The PDK used here is IHP SG13G2 with a modified .lib file: the timing, capacitance and power values were changed, while the .lef, .gds and wire RC files are unchanged. All results below are for the modified .lib, and differ from what the original PDK gives.

File: src/rtl/y86_register_file_if.sv
// y86_register_file_if: write-back, decode-read and trace signals of the Y86-64 register file.
interface y86_register_file_if #(parameter int WIDTH = 64);
    logic             wr_en;
    logic [3:0]       dstE;
    logic [WIDTH-1:0] valE;
    logic [3:0]       dstM;
    logic [WIDTH-1:0] valM;
    logic [3:0]       srcA;
    logic [3:0]       srcB;
    logic [WIDTH-1:0] valA;
    logic [WIDTH-1:0] valB;
    logic [WIDTH-1:0] rsp_out;
    logic [15:0]      wr_count;

    modport master (
        output wr_en, dstE, valE, dstM, valM, srcA, srcB,
        input  valA, valB, rsp_out, wr_count
    );

    modport slave (
        input  wr_en, dstE, valE, dstM, valM, srcA, srcB,
        output valA, valB, rsp_out, wr_count
    );
endinterface

File: src/rtl/y86_register_file.sv
// y86_register_file: Y86-64 registers 0-14, two sync write ports (M wins on conflict),
// two combinational read ports with optional write bypass, saturating write counter.
module y86_register_file #(
    parameter int               WIDTH    = 64,
    parameter logic [WIDTH-1:0] RSP_INIT = '0,
    parameter bit               BYPASS   = 1'b0
) (
    input logic clk,
    input logic rst,
    y86_register_file_if.slave rf
);
    localparam logic [3:0] RNONE = 4'hF;

    logic [WIDTH-1:0] regs [0:14];
    logic             e_ok, m_ok, live;
    logic [1:0]       n_wr;
    logic [16:0]      sum;

    always_comb begin
        e_ok = rf.dstE != RNONE;
        m_ok = rf.dstM != RNONE;
        live = rf.wr_en && !rst;
        // same destination on both ports is a single committed write
        n_wr = (e_ok && m_ok) ? ((rf.dstE == rf.dstM) ? 2'd1 : 2'd2) : {1'b0, e_ok | m_ok};
        sum  = {1'b0, rf.wr_count} + {15'b0, n_wr};
        rf.valA = (BYPASS && live && m_ok && rf.srcA == rf.dstM) ? rf.valM :
                  (BYPASS && live && e_ok && rf.srcA == rf.dstE) ? rf.valE :
                  (rf.srcA == RNONE) ? '0 : regs[rf.srcA];
        rf.valB = (BYPASS && live && m_ok && rf.srcB == rf.dstM) ? rf.valM :
                  (BYPASS && live && e_ok && rf.srcB == rf.dstE) ? rf.valE :
                  (rf.srcB == RNONE) ? '0 : regs[rf.srcB];
    end

    assign rf.rsp_out = regs[4];

    always_ff @(posedge clk) begin
        if (rst) begin
            for (int i = 0; i < 15; i++) regs[i] <= (i == 4) ? RSP_INIT : '0;
            rf.wr_count <= '0;
        end else if (rf.wr_en) begin
            if (e_ok) regs[rf.dstE] <= rf.valE;
            // M port is assigned last so it wins a same-register conflict
            if (m_ok) regs[rf.dstM] <= rf.valM;
            rf.wr_count <= sum[16] ? 16'hFFFF : sum[15:0];
        end
    end
endmodule

File: src/flat_wrapper.sv
// flat-port wrapper written by rule: the top's interface ports become plain ports
module y86_register_file_flat 
#(
    parameter int               WIDTH    = 64,
    parameter logic [WIDTH-1:0] RSP_INIT = '0,
    parameter bit               BYPASS   = 1'b0
)
  (clk, rst, rf_wr_en, rf_dstE, rf_valE, rf_dstM, rf_valM, rf_srcA, rf_srcB, rf_valA, rf_valB, rf_rsp_out, rf_wr_count);
  y86_register_file_if #(.WIDTH(WIDTH)) rf_i ();
  input logic clk;
  input logic rst;
  input wire logic [$bits(rf_i.wr_en)-1:0] rf_wr_en;
  input wire logic [$bits(rf_i.dstE)-1:0] rf_dstE;
  input wire logic [$bits(rf_i.valE)-1:0] rf_valE;
  input wire logic [$bits(rf_i.dstM)-1:0] rf_dstM;
  input wire logic [$bits(rf_i.valM)-1:0] rf_valM;
  input wire logic [$bits(rf_i.srcA)-1:0] rf_srcA;
  input wire logic [$bits(rf_i.srcB)-1:0] rf_srcB;
  output wire logic [$bits(rf_i.valA)-1:0] rf_valA;
  output wire logic [$bits(rf_i.valB)-1:0] rf_valB;
  output wire logic [$bits(rf_i.rsp_out)-1:0] rf_rsp_out;
  output wire logic [$bits(rf_i.wr_count)-1:0] rf_wr_count;
  assign rf_i.wr_en = rf_wr_en;
  assign rf_i.dstE = rf_dstE;
  assign rf_i.valE = rf_valE;
  assign rf_i.dstM = rf_dstM;
  assign rf_i.valM = rf_valM;
  assign rf_i.srcA = rf_srcA;
  assign rf_i.srcB = rf_srcB;
  assign rf_valA = rf_i.valA;
  assign rf_valB = rf_i.valB;
  assign rf_rsp_out = rf_i.rsp_out;
  assign rf_wr_count = rf_i.wr_count;
  y86_register_file #(.WIDTH(WIDTH), .RSP_INIT(RSP_INIT), .BYPASS(BYPASS)) u_core (.clk(clk), .rst(rst), .rf(rf_i));
endmodule
File: config.mk
export PLATFORM = ihp-sg13g2
export DESIGN_NAME = y86_register_file_flat
export DESIGN_NICKNAME = d
export VERILOG_FILES = /design/src/rtl/y86_register_file_if.sv /design/src/rtl/y86_register_file.sv /design/src/flat_wrapper.sv
export SDC_FILE = /design/constraint.sdc
export NUM_CORES = 2
export LEC_CHECK = 0
export ABC_AREA = 1
export BUFFER_PORTS_ARGS = -buffer_cell sg13g2_buf_2
export CAP_MARGIN = 10
export CORE_ASPECT_RATIO = 0.8
export CORE_MARGIN = 20
export CORE_UTILIZATION = 53
export DETAILED_ROUTE_END_ITERATION = 10
export LIB_FILES = /design/modified/sg13g2_stdcell_typ_1p20V_25C.lib
export PLACE_DENSITY = 0.82
export SYNTH_ARGS = -nofsm -noshare
export SYNTH_HDL_FRONTEND = slang
export SYNTH_SLANG_ARGS = --single-unit
File: constraint.sdc
create_clock -name clk -period 1.2 [get_ports clk]
set_input_delay 0.06 -clock clk [delete_from_list [all_inputs] [get_ports clk]]
set_output_delay 0.06 -clock clk [all_outputs]
set_load 0.1 [all_outputs]
File: ihp-sg13g2_excerpts/config.mk
# From ihp-sg13g2/config.mk (excerpt)
# The design's config.mk overrides what is set with ?=.
export DONT_USE_CELLS += \
sg13g2_lgcp_1 \
sg13g2_sighold \
sg13g2_slgcp_1 \
sg13g2_dfrbp_2
export CORE_MARGIN ?= 17.5
export PLACE_DENSITY ?= 0.65
export MIN_ROUTING_LAYER    ?= Metal2
export MAX_ROUTING_LAYER    ?= Metal5
File: ihp-sg13g2_excerpts/tech.lef
# From ihp-sg13g2/lef/sg13g2_tech.lef (excerpt)
LAYER Metal1
  TYPE ROUTING ;
  DIRECTION HORIZONTAL ;
  PITCH 0.42 ;
  WIDTH 0.16 ;
END Metal1
LAYER Metal2
  TYPE ROUTING ;
  DIRECTION VERTICAL ;
  PITCH 0.48 ;
  WIDTH 0.20 ;
END Metal2
LAYER Metal3
  TYPE ROUTING ;
  DIRECTION HORIZONTAL ;
  PITCH 0.42 ;
  WIDTH 0.20 ;
END Metal3
LAYER Metal4
  TYPE ROUTING ;
  DIRECTION VERTICAL ;
  PITCH 0.48 ;
  WIDTH 0.20 ;
END Metal4
LAYER Metal5
  TYPE ROUTING ;
  DIRECTION HORIZONTAL ;
  PITCH 0.42 ;
  WIDTH 0.20 ;
END Metal5
# From ihp-sg13g2/lef/sg13g2_stdcell.lef (excerpt)
SITE CoreSite
  CLASS CORE ;
  SIZE 0.48 BY 3.78 ;
END CoreSite
File: ihp-sg13g2_excerpts/setRC.tcl
# From ihp-sg13g2/setRC.tcl (excerpt)
# Resistance in kohm and capacitance in pF, per um of wire. Final timing uses extracted values instead.
set_layer_rc -layer Metal2 -resistance 2.53519E-03 -capacitance 1.69121E-04
set_layer_rc -layer Metal3 -resistance 1.54329E-03 -capacitance 1.82832E-04
set_layer_rc -layer Metal4 -resistance 6.31424E-04 -capacitance 1.66454E-04
set_layer_rc -layer Metal5 -resistance 6.84051E-04 -capacitance 8.57431E-05
set_wire_rc -signal -resistance 2.07259E-03 -capacitance 1.73072E-04
set_wire_rc -clock -resistance 2.48603E-03 -capacitance 1.44812E-04
File: ihp-sg13g2_excerpts/modified/cells.lib
/* modified .lib: these are not the original PDK's values */
/* An excerpt, not the whole library; the values are the modified ones that the flow read. Cells:
   for some kinds of gate, the type with the most total area after synthesis. Some cells of the
   worst setup path after layout are included. Some of that path's arcs have their delay table, with
   only the index points near the path's slews and loads. Where several tables fit an arc's edges,
   the slowest sets its delay; tables that set no delay on this path are left out. The other tables
   are samples, cut to their first index points. Everything else is left out. */
/* /design/modified/sg13g2_stdcell_typ_1p20V_25C.lib (modified) */
library (sg13g2_stdcell_typ_1p20V_25C) {
  delay_model : table_lookup;
  capacitive_load_unit (1,pf);
  leakage_power_unit : "1pW";
  time_unit : "1ns";
  voltage_unit : "1V";
  input_threshold_pct_fall : 50;
  input_threshold_pct_rise : 50;
  nom_voltage : 1.2;
  output_threshold_pct_fall : 50;
  output_threshold_pct_rise : 50;
  slew_lower_threshold_pct_fall : 20;
  slew_lower_threshold_pct_rise : 20;
  slew_upper_threshold_pct_fall : 80;
  slew_upper_threshold_pct_rise : 80;
  power_lut_template (POWER_7x7ds1) {
    variable_1 : input_transition_time;
    variable_2 : total_output_net_capacitance;
  }
  lu_table_template (TIMING_DELAY_7x7ds1) {
    variable_1 : input_net_transition;
    variable_2 : total_output_net_capacitance;
  }
  power_lut_template (passive_POWER_7x1ds1) {
    variable_1 : input_transition_time;
  }
  cell (sg13g2_a21oi_1) {
    area : 9.072;
    pin (Y) {
      direction : "output";
      function : "!((A1*A2)+B1)";
      timing () {
        related_pin : "B1";
        timing_sense : negative_unate;
        timing_type : combinational;
        when : "(A1 * !A2)";
        cell_rise (TIMING_DELAY_7x7ds1) {
          index_1 ("0.0186, 0.0966, 0.174");
          index_2 ("0.001, 0.0234");
          values ( \
            "0.0230109, 0.0924986", \
            "0.0371666, 0.110822", \
            "0.0457927, 0.128296" \
          );
        }
      }
    }
    pin (A1) {
      direction : "input";
      capacitance : 0.00217002;
    }
    pin (A2) {
      direction : "input";
      capacitance : 0.00219563;
    }
    pin (B1) {
      direction : "input";
      capacitance : 0.00207237;
    }
  }
  cell (sg13g2_a22oi_1) {
    area : 10.8486;
    cell_leakage_power : 129.144;
    pin (Y) {
      direction : "output";
      function : "!((A1*A2)+(B1*B2))";
      internal_power () {
        related_pin : "B2";
        rise_power (POWER_7x7ds1) {
          index_1 ("0.0186, 0.0966, 0.174");
          index_2 ("0.001, 0.0234, 0.039");
          values ( \
            "0.00304233, 0.00332961, 0.00331574", \
            "0.002731, 0.00306377, 0.0031348", \
            "0.00279261, 0.00304095, 0.00303091" \
          );
        }
      }
    }
    pin (A1) {
      direction : "input";
      capacitance : 0.0022346;
    }
    pin (A2) {
      direction : "input";
      capacitance : 0.0022289;
    }
    pin (B1) {
      direction : "input";
      capacitance : 0.00218727;
    }
    pin (B2) {
      direction : "input";
      capacitance : 0.00217108;
    }
  }
  cell (sg13g2_and2_1) {
    area : 9.072;
    cell_leakage_power : 199.535;
    pin (X) {
      direction : "output";
      function : "(A*B)";
      timing () {
        related_pin : "A";
        timing_sense : positive_unate;
        timing_type : combinational;
        cell_rise (TIMING_DELAY_7x7ds1) {
          index_1 ("0.0186, 0.0966, 0.174");
          index_2 ("0.001, 0.0234, 0.039");
          values ( \
            "0.052375, 0.106715, 0.14124", \
            "0.0778049, 0.132914, 0.167379", \
            "0.0944927, 0.150254, 0.184898" \
          );
        }
      }
    }
    pin (A) {
      direction : "input";
      capacitance : 0.00200862;
    }
    pin (B) {
      direction : "input";
      capacitance : 0.00200353;
    }
  }
  cell (sg13g2_buf_1) {
    area : 7.2576;
    cell_leakage_power : 119.142;
    pin (X) {
      direction : "output";
      function : "A";
    }
    pin (A) {
      direction : "input";
      capacitance : 0.00203705;
    }
  }
  cell (sg13g2_buf_2) {
    area : 9.072;
    pin (X) {
      direction : "output";
      function : "A";
      timing () {
        related_pin : "A";
        timing_sense : positive_unate;
        timing_type : combinational;
        cell_fall (TIMING_DELAY_7x7ds1) {
          index_1 ("0.0186, 0.0966");
          index_2 ("0.0468, 0.078");
          values ( \
            "0.0759922, 0.0977777", \
            "0.0992924, 0.121131" \
          );
        }
      }
    }
    pin (A) {
      direction : "input";
      capacitance : 0.00235733;
    }
  }
  cell (sg13g2_buf_8) {
    area : 23.5872;
    pin (X) {
      direction : "output";
      function : "A";
      timing () {
        related_pin : "A";
        timing_sense : positive_unate;
        timing_type : combinational;
        cell_fall (TIMING_DELAY_7x7ds1) {
          index_1 ("0.0186, 0.0966, 0.174");
          index_2 ("0.001, 0.1872");
          values ( \
            "0.0390853, 0.0797221", \
            "0.0621228, 0.10351", \
            "0.0774609, 0.120189" \
          );
        }
      }
    }
    pin (A) {
      direction : "input";
      capacitance : 0.0077092;
    }
  }
  cell (sg13g2_dfrbpq_1) {
    area : 48.9888;
    cell_leakage_power : 638.145;
    pin (Q) {
      direction : "output";
      function : "IQ";
      timing () {
        related_pin : "CLK";
        timing_sense : non_unate;
        timing_type : rising_edge;
        cell_rise (TIMING_DELAY_7x7ds1) {
          index_1 ("0.0186, 0.0966");
          index_2 ("0.001, 0.0234, 0.039");
          values ( \
            "0.090661, 0.128502, 0.153626", \
            "0.112452, 0.150627, 0.175818" \
          );
        }
      }
    }
    pin (CLK) {
      direction : "input";
      capacitance : 0.0025758;
      internal_power () {
        rise_power (passive_POWER_7x1ds1) {
          index_1 ("0.0186, 0.0966, 0.174");
          values ( \
            "0.00850604, 0.00820859, 0.00822891" \
          );
        }
      }
    }
    pin (D) {
      direction : "input";
      capacitance : 0.00132025;
    }
    pin (RESET_B) {
      direction : "input";
      capacitance : 0.00473059;
    }
    ff (IQ,IQN) {
      clear : "RESET_B'";
      clocked_on : "CLK";
      next_state : "D";
    }
  }
  cell (sg13g2_inv_1) {
    area : 5.4432;
    cell_leakage_power : 86.9444;
    pin (Y) {
      direction : "output";
      function : "!(A)";
      timing () {
        related_pin : "A";
        timing_sense : negative_unate;
        timing_type : combinational;
        cell_fall (TIMING_DELAY_7x7ds1) {
          index_1 ("0.0966, 0.174, 0.3294");
          index_2 ("0.001, 0.0234, 0.039, 0.0648, 0.108");
          values ( \
            "0.0265884, 0.0789595, 0.104173, 0.143152, 0.207034", \
            "0.0337726, 0.10177, 0.131435, 0.174105, 0.239843", \
            "0.0428586, 0.135903, 0.174172, 0.225958, 0.299974" \
          );
        }
      }
    }
    pin (A) {
      direction : "input";
      capacitance : 0.00235131;
    }
  }
  cell (sg13g2_mux2_1) {
    area : 18.144;
    cell_leakage_power : 342.411;
    pin (X) {
      direction : "output";
      function : "(!S*A0)+(S*A1)";
      timing () {
        related_pin : "A0";
        timing_sense : positive_unate;
        timing_type : combinational;
        cell_rise (TIMING_DELAY_7x7ds1) {
          index_1 ("0.0186, 0.0966, 0.174");
          index_2 ("0.001, 0.0234, 0.039");
          values ( \
            "0.0396589, 0.0751092, 0.0973921", \
            "0.0574862, 0.0931036, 0.115435", \
            "0.0696176, 0.105683, 0.128086" \
          );
        }
      }
    }
    pin (A0) {
      direction : "input";
      capacitance : 0.00278055;
    }
    pin (A1) {
      direction : "input";
      capacitance : 0.00288461;
    }
    pin (S) {
      direction : "input";
      capacitance : 0.00505031;
    }
  }
  cell (sg13g2_nand2_1) {
    area : 7.2576;
    cell_leakage_power : 94.2449;
    pin (Y) {
      direction : "output";
      function : "!(A*B)";
      timing () {
        related_pin : "A";
        timing_sense : negative_unate;
        timing_type : combinational;
        cell_rise (TIMING_DELAY_7x7ds1) {
          index_1 ("0.0186, 0.0966, 0.174");
          index_2 ("0.001, 0.0234, 0.039");
          values ( \
            "0.0204462, 0.0781743, 0.117086", \
            "0.039335, 0.116562, 0.156862", \
            "0.0487614, 0.146977, 0.192091" \
          );
        }
      }
    }
    pin (A) {
      direction : "input";
      capacitance : 0.00291479;
    }
    pin (B) {
      direction : "input";
      capacitance : 0.0030079;
    }
  }
  cell (sg13g2_nor2_1) {
    area : 7.2576;
    cell_leakage_power : 77.1189;
    pin (Y) {
      direction : "output";
      function : "!(A+B)";
      timing () {
        related_pin : "A";
        timing_sense : negative_unate;
        timing_type : combinational;
        cell_rise (TIMING_DELAY_7x7ds1) {
          index_1 ("0.0186, 0.0966, 0.174");
          index_2 ("0.0234, 0.039");
          values ( \
            "0.121042, 0.183887", \
            "0.142828, 0.205885", \
            "0.161837, 0.225698" \
          );
        }
      }
    }
    pin (A) {
      direction : "input";
      capacitance : 0.00297987;
    }
    pin (B) {
      direction : "input";
      capacitance : 0.00286068;
    }
  }
  cell (sg13g2_o21ai_1) {
    area : 9.072;
    cell_leakage_power : 100.046;
    pin (Y) {
      direction : "output";
      function : "!((A1+A2)*B1)";
      timing () {
        related_pin : "A1";
        timing_sense : negative_unate;
        timing_type : combinational;
        cell_rise (TIMING_DELAY_7x7ds1) {
          index_1 ("0.0186, 0.0966, 0.174");
          index_2 ("0.001, 0.0234, 0.039");
          values ( \
            "0.0494627, 0.165484, 0.244928", \
            "0.0705577, 0.189464, 0.269117", \
            "0.0842742, 0.209986, 0.289931" \
          );
        }
      }
      internal_power () {
        related_pin : "B1";
        rise_power (POWER_7x7ds1) {
          index_1 ("0.0186, 0.0966");
          index_2 ("0.001, 0.0234");
          values ( \
            "0.00148448, 0.00193465", \
            "0.00135005, 0.00172776" \
          );
        }
      }
    }
    pin (A1) {
      direction : "input";
      capacitance : 0.00343898;
    }
    pin (A2) {
      direction : "input";
      capacitance : 0.00340741;
    }
    pin (B1) {
      direction : "input";
      capacitance : 0.00327382;
    }
  }
  cell (sg13g2_or3_1) {
    area : 12.7008;
    cell_leakage_power : 123.142;
    pin (X) {
      direction : "output";
      function : "(A+B+C)";
      timing () {
        related_pin : "A";
        timing_sense : positive_unate;
        timing_type : combinational;
        cell_rise (TIMING_DELAY_7x7ds1) {
          index_1 ("0.0186, 0.0966, 0.174");
          index_2 ("0.001, 0.0234, 0.039");
          values ( \
            "0.0568096, 0.116333, 0.154798", \
            "0.092789, 0.15266, 0.191089", \
            "0.11725, 0.178082, 0.216478" \
          );
        }
      }
    }
    pin (A) {
      direction : "input";
      capacitance : 0.00215321;
    }
    pin (B) {
      direction : "input";
      capacitance : 0.00209793;
    }
    pin (C) {
      direction : "input";
      capacitance : 0.00199456;
    }
  }
  cell (sg13g2_tiehi) {
    area : 7.2576;
    cell_leakage_power : 45.2916;
    pin (L_HI) {
      direction : "output";
      function : "1";
    }
  }
  cell (sg13g2_xnor2_1) {
    area : 14.5152;
    cell_leakage_power : 163.604;
    pin (Y) {
      direction : "output";
      function : "!(A^B)";
      timing () {
        related_pin : "A";
        timing_sense : non_unate;
        timing_type : combinational;
        cell_rise (TIMING_DELAY_7x7ds1) {
          index_1 ("0.0186, 0.0966, 0.174");
          index_2 ("0.001, 0.0234, 0.039");
          values ( \
            "0.0293739, 0.100664, 0.149227", \
            "0.0442464, 0.118035, 0.166795", \
            "0.0534855, 0.133038, 0.182219" \
          );
        }
      }
    }
    pin (A) {
      direction : "input";
      capacitance : 0.00494718;
    }
    pin (B) {
      direction : "input";
      capacitance : 0.00447771;
    }
  }
}
(results with the modified .lib)
# [Word-level counts from Yosys, hierarchy flattened]
# Memories as Yosys holds them, arrays and structs flattened.
# Cells that the tools add are included.
[word_totals] regBits=16 ramBits=960 word_cells=33 mem_count=1
[classes] add_sub_neg=1 n_eq_ne=5 n_mux=21 bitwise=1 reduce_logical=3
[mem_list] name="u_core.regs" depth=15 word_bits=64 read_ports=3 rd_clocked_by_memory_dff=0 write_ports=15 line="y86_register_file.sv:14" source="logic [WIDTH-1:0] regs [0:14];"
[ops] cell="2-to-1 mux 64 bit" count=4
[ops] cell="OR reduction 64 bit" count=2
[ops] cell="adder 16 x 2 -> 17 bit" count=1
[ops] cell="2-to-1 mux 16 bit" count=1
[ops] cell="2-to-1 mux 1 bit" count=12
[ops] cell="equality test 4 bit, second input constant" count=2
[ops] cell="2-to-1 mux 4 bit" count=2
[ops] cell="inequality test 4 bit, second input constant" count=2
[ops] cell="equality test 4 bit" count=1
[ops] cell="2-to-1 mux 2 bit" count=2
[ops] cell="logical AND 1 bit" count=1
[ops] cell="OR 1 bit" count=1

# [Logic depth before layout (Yosys ltp)]
[depth] word_depth=7 mapped_depth=14

# [Least setup slack after synthesis]
# Ideal clock, no wire load.
[synth_path] kind="input to output" startpoint="in rf_srcA[1]" endpoint="out rf_valA[8]" t_arrival_ns=1.053 required_time_ns=1.140 setup_slack_ns=0.087 stages=9 cell_sequence="buf_1 -> inv_1 -> buf_1 -> nor2_1 -> buf_1 -> buf_1 -> buf_1 -> a221oi_1 -> o21ai_1"
[synth_between] elab_chain_cells=2
[synth_lines] item="start, declared" line="flat_wrapper.sv:17" source="input wire logic [$bits(rf_i.srcA)-1:0] rf_srcA;"
[synth_lines] item="memory read (15 x 64 bit) / equality test 4 bit (equally long branches)"
[synth_lines] item="2-to-1 mux 64 bit *" line="y86_register_file.sv:28" source="(rf.srcA == RNONE) ? '0 : regs[rf.srcA];"
[synth_lines] item="end, declared" line="flat_wrapper.sv:19" source="output wire logic [$bits(rf_i.valA)-1:0] rf_valA;"
# Mark *: on every way between the ends. The rest lies on a longest branch, timed or not.

# [Final worst setup path]
[layout_path] startpoint="in rf_srcA[0]" endpoint="out rf_valA[43]"
# Same word-level chain as after synthesis.

# [Use of the excerpt's cells after synthesis]
[synth_cells_by_type] cell_type="dfrbpq_1" count=976 area_um2=47813.1
[synth_cells_by_type] cell_type="a22oi_1" count=1287 area_um2=13962.1
[synth_cells_by_type] cell_type="o21ai_1" count=1134 area_um2=10287.6
[synth_cells_by_type] cell_type="a21oi_1" count=832 area_um2=7547.9
[synth_cells_by_type] cell_type="buf_1" count=929 area_um2=6742.3
[synth_cells_by_type] cell_type="inv_1" count=1180 area_um2=6423.0
[synth_cells_by_type] cell_type="nand2_1" count=674 area_um2=4891.6
[synth_cells_by_type] cell_type="nor2_1" count=362 area_um2=2627.3
[synth_cells_by_type] cell_type="mux2_1" count=10 area_um2=181.4
[synth_cells_by_type] cell_type="xnor2_1" count=12 area_um2=174.2
[synth_cells_by_type] cell_type="buf_2" count=13 area_um2=117.9
[synth_cells_by_type] cell_type="buf_8" count=5 area_um2=117.9
[synth_cells_by_type] cell_type="or3_1" count=5 area_um2=63.5
[synth_cells_by_type] cell_type="and2_1" count=6 area_um2=54.4
[synth_cells_by_type] cell_type="tiehi" count=1 area_um2=7.3
[synth_cells_by_type] cell_type="other types (15)" count=397 area_um2=4507.0
[synth_cells_by_type] cell_type="total" count=7823 area_um2=105518.6

# [Worst setup path after layout, arc by arc]
# With extracted wires. A load is pins plus wire; the timer also models wire resistance, so a delay can differ from the table's value at that load.
[layout_path_start] kind="input to output" port_arrival_ns=0.0600
[layout_arcs] cell_type="buf_2" arc="A->X" edge_in_out="fall->fall" input_wire_delay_ns=0.0001 input_transition_ns=0.0001 fanout=6 output_load_pF=0.0580 cell_delay_ns=0.0763 t_out_ns=0.1364
[layout_arcs] cell_type="nor2_1" arc="A->Y" edge_in_out="fall->rise" input_wire_delay_ns=0.0035 input_transition_ns=0.0610 fanout=6 output_load_pF=0.0294 cell_delay_ns=0.1570 t_out_ns=0.2968
[layout_arcs] cell_type="inv_1" arc="A->Y" edge_in_out="rise->fall" input_wire_delay_ns=0.0004 input_transition_ns=0.1772 fanout=6 output_load_pF=0.0853 cell_delay_ns=0.2051 t_out_ns=0.5023
[layout_arcs] cell_type="buf_1" arc="A->X" edge_in_out="fall->fall" input_wire_delay_ns=0.0033 input_transition_ns=0.1848 fanout=8 output_load_pF=0.0665 cell_delay_ns=0.1616 t_out_ns=0.6671
[layout_arcs] cell_type="a21oi_1" arc="B1->Y" edge_in_out="fall->rise" input_wire_delay_ns=0.0016 input_transition_ns=0.1301 fanout=1 output_load_pF=0.0210 cell_delay_ns=0.1098 t_out_ns=0.7785
[layout_arcs] cell_type="a221oi_1" arc="B1->Y" edge_in_out="rise->fall" input_wire_delay_ns=0.0005 input_transition_ns=0.1060 fanout=1 output_load_pF=0.0154 cell_delay_ns=0.0773 t_out_ns=0.8564
[layout_arcs] cell_type="a221oi_1" arc="B1->Y" edge_in_out="fall->rise" input_wire_delay_ns=0.0003 input_transition_ns=0.0690 fanout=1 output_load_pF=0.0138 cell_delay_ns=0.1186 t_out_ns=0.9752
[layout_arcs] cell_type="inv_1" arc="A->Y" edge_in_out="rise->fall" input_wire_delay_ns=0.0003 input_transition_ns=0.1199 fanout=1 output_load_pF=0.0090 cell_delay_ns=0.0490 t_out_ns=1.0245
[layout_arcs] cell_type="buf_8" arc="A->X" edge_in_out="fall->fall" input_wire_delay_ns=0.0001 input_transition_ns=0.0343 fanout=1 output_load_pF=0.1048 cell_delay_ns=0.0654 t_out_ns=1.0900
[layout_capture] t_arrival_ns=1.0915 required_time_ns=1.1400 setup_slack_ns=0.0485

(results with the modified .lib)
==> impl_metrics.ini <==
[synth]
ys_seq_elements = 976
synth-xor-area-share = 0.00206
synth_mux_area_frac = 0.00172
syn_avg_cell_area_sq_um = 13.5
synth-simple-area-share = 0.0943
synth_cells = 7823
synth_cell_types = 30
synth-warning-count = 2
synth_comb_area_leader = compound AO/OA/AOI/OAI gates
yosysTopAreaCellShare = 0.453
synth_area_leaders = dfrbpq_1 (45%), a22oi_1 (13%), o21ai_1 (9.7%)
syn_area_sq_um = 106000
yosysMostFrequentCell = a22oi_1
synthTopCellsByCount = a22oi_1 (1,287), inv_1 (1,180), o21ai_1 (1,134)
synthFlopType = dfrbpq_1
seq_area_frac_synth = 0.453
synth_compound_area_frac = 0.321
synth_top_cell_by_area = dfrbpq_1

[drt]
drt-initial-drc-count = 8340
routed_wl_mm = 378
ant_nets = 0
vias_per_cell = 7.15
vias = 70908
wire_per_inst_microns = 38.1
drtPass1Iterations = 7
post-route-drc-count = 0

[clock_tree]
root_buffer = buf_16
clock_latency_ps = 230
cts_tree = done
cts_setup_buffers = 0
cts_made_buffers = 171
clock_sinks = 976
clk_path_buf_depth = 4
clk_pin_slew_worst_paths_ps = 10
htreeDepth = 5

[power]
vdd_drop_max_mv = 30.1
power.leakage_nw = 4300
cellPowerDensity_nw_per_um2 = 553

[setup_path]
worst-setup-path-type = primary input to primary output
crit_end = rf_valA[43]
cp-end-kind = primary output
r2r_start = u_core.rf.wr_count[1]$_SDFFE_PP0P_
reg2regPathDepth = 8
crit_required_ps = 1140
cp.arrival_ps = 1090
reg2reg_to = u_core.rf.wr_count[14]$_SDFFE_PP0P_
crit_start = rf_srcA[0]
rrSetupSlack_ps = 180
start_kind = primary input
crit_fanout = 8

[sta]
relSlewSlack = 0.887
hold_viol = 0
fmax_mhz = 868
fin_crit_sh = 0.960
drv_slew = 0
rsz0062_at_grt = no
drv_fanout = 1
finalSetupViolCount = 0
tightest_slew_ps = 283
fin_crit_ps = 1150
skew_ps = 2.36

[global_routing]
antenna_found_initial = 0
overflow = 0
grt_pass1_vias = 65669
grt_usage = 0.198
grt_pass1_wl_mm = 535
grt_start_max_net_pins = 17

[placed_design]
portBuffers = 354
dp_hpwl_mm = 290
place_area_sq_um = 123000
gp_routability_congestion = 0.605

[finish]
fillers = 9284
syn2layout_area_growth_pct = 26.4
n_antenna_cell = 0
multi_input_area_sq_um = 44300
register_area_sq_um = 47800
finish.utilization = 0.681
drive_gt1_frac = 0.0932
design_area_sq_um = 133000
nNetsFinal = 10063

[floorplan]
die_y_microns = 439
fp.dieW_microns = 539
core_area_sq_um = 196000
initial_utilization = 0.538
io_pins = 355
rows = 104
dieArea_sq_um = 237000
taps = 0

[outcome]
status = complete, but fails checks
violations = fanout limit

[hold_path]
hold_class = primary input to flip-flop

[run]
maxCapViolations = 0
## logic make-up after synthesis
family                    after synthesis
buffers and inverters                2130
AOI/OAI and AO/OA                    3398
and+or+nand+nor                      1293
DFF                                   976
muxes                                  10
other                                   1
xor gates and xnor gates               15
## cells in the final DEF, fill, tap and decap left out, drive strengths merged
cell type and count:
nand4 2, or3 5, and3 1, o21ai 1134, nand2 676, nor2b 58, mux2 10, a221oi 144
tiehi 976, nor4 20, nor3 67, dfrbpq 976, nor2 366, a22oi 1287, a21oi 833, and2 6
nand2b 4, buf 1894, nand3 88, dlygate4sd3 178, inv 1180, xor2 3, xnor2 12
## per-layer routing
metal / routed length, microns / global-route usage
Metal2: 140000 / 0.414
Metal3: 171000 / 0.332
Metal4: 54300 / 0.0387
Metal5: 11300 / 0.0149
## what timing repair did
item	CTS	global route
endpoints found under the setup margin	1	12
gates cloned	0	0
resized for setup	1	6
hold endpoints to repair	545	0
hold buffers	178	0
## power by group
group	internal, mW	switching (mW)
combinational	2.76	6.95
sequential	34.9	0.293
clock	18.5	10.5
## layout make-up
type | instances | share of cell area
Clock buffer | 177 | 0.0602
Inverter | 1180 | 0.0481
Multi-Input combinational cell | 4716 | 0.332
Sequential cell | 976 | 0.358
Tie cell | 976 | 0.0531
Timing Repair Buffer | 1895 | 0.148
## stage by stage
stage	TNS, ps	total power [mW]	hold WS, ps	instances	worst slack [ps]
finish	0	73.9	87.4	9920	48.5
global placement	-21080	44.1	169	9563	-147
floorplan	0	40.3	167	8798	87.2
detailed placement	-32820	44.3	170	9565	-185
CTS	0	73.0	9.08	9920	4.63
global route	0	75.1	26.7	9920	9.12
## how the worst min path moves through the flow
stage	from	end	depth (start not counted)
6_report	rf_valM[63]	u_core.regs[10][63]$_DFFE_PP_	4
5_1_grt	rf_valM[63]	u_core.regs[10][63]$_DFFE_PP_	4
4_1_cts	rf_valM[63]	u_core.regs[10][63]$_DFFE_PP_	4
3_5_place_dp	u_core.rf.wr_count[15]$_SDFFE_PP0P_	u_core.rf.wr_count[15]$_SDFFE_PP0P_	2
3_3_place_gp	u_core.rf.wr_count[15]$_SDFFE_PP0P_	u_core.rf.wr_count[15]$_SDFFE_PP0P_	2
2_1_floorplan	u_core.regs[9][62]$_DFFE_PP_	u_core.regs[9][62]$_DFFE_PP_	2
## critical path, cell delays in order
cell	delay, ps
buf_2	80
nor2_1	160
inv_1	210
buf_1	160
a21oi_1	110
a221oi_1	80
a221oi_1	120
inv_1	50
buf_8	70
## sequential cells by signal (all words and copies together) (netlist names)
| register | flops |
|---|---|
| u_core.regs | 960 |
| u_core.rf.wr_count | 16 |
Note: power is estimated with default switching activity, not from simulation.
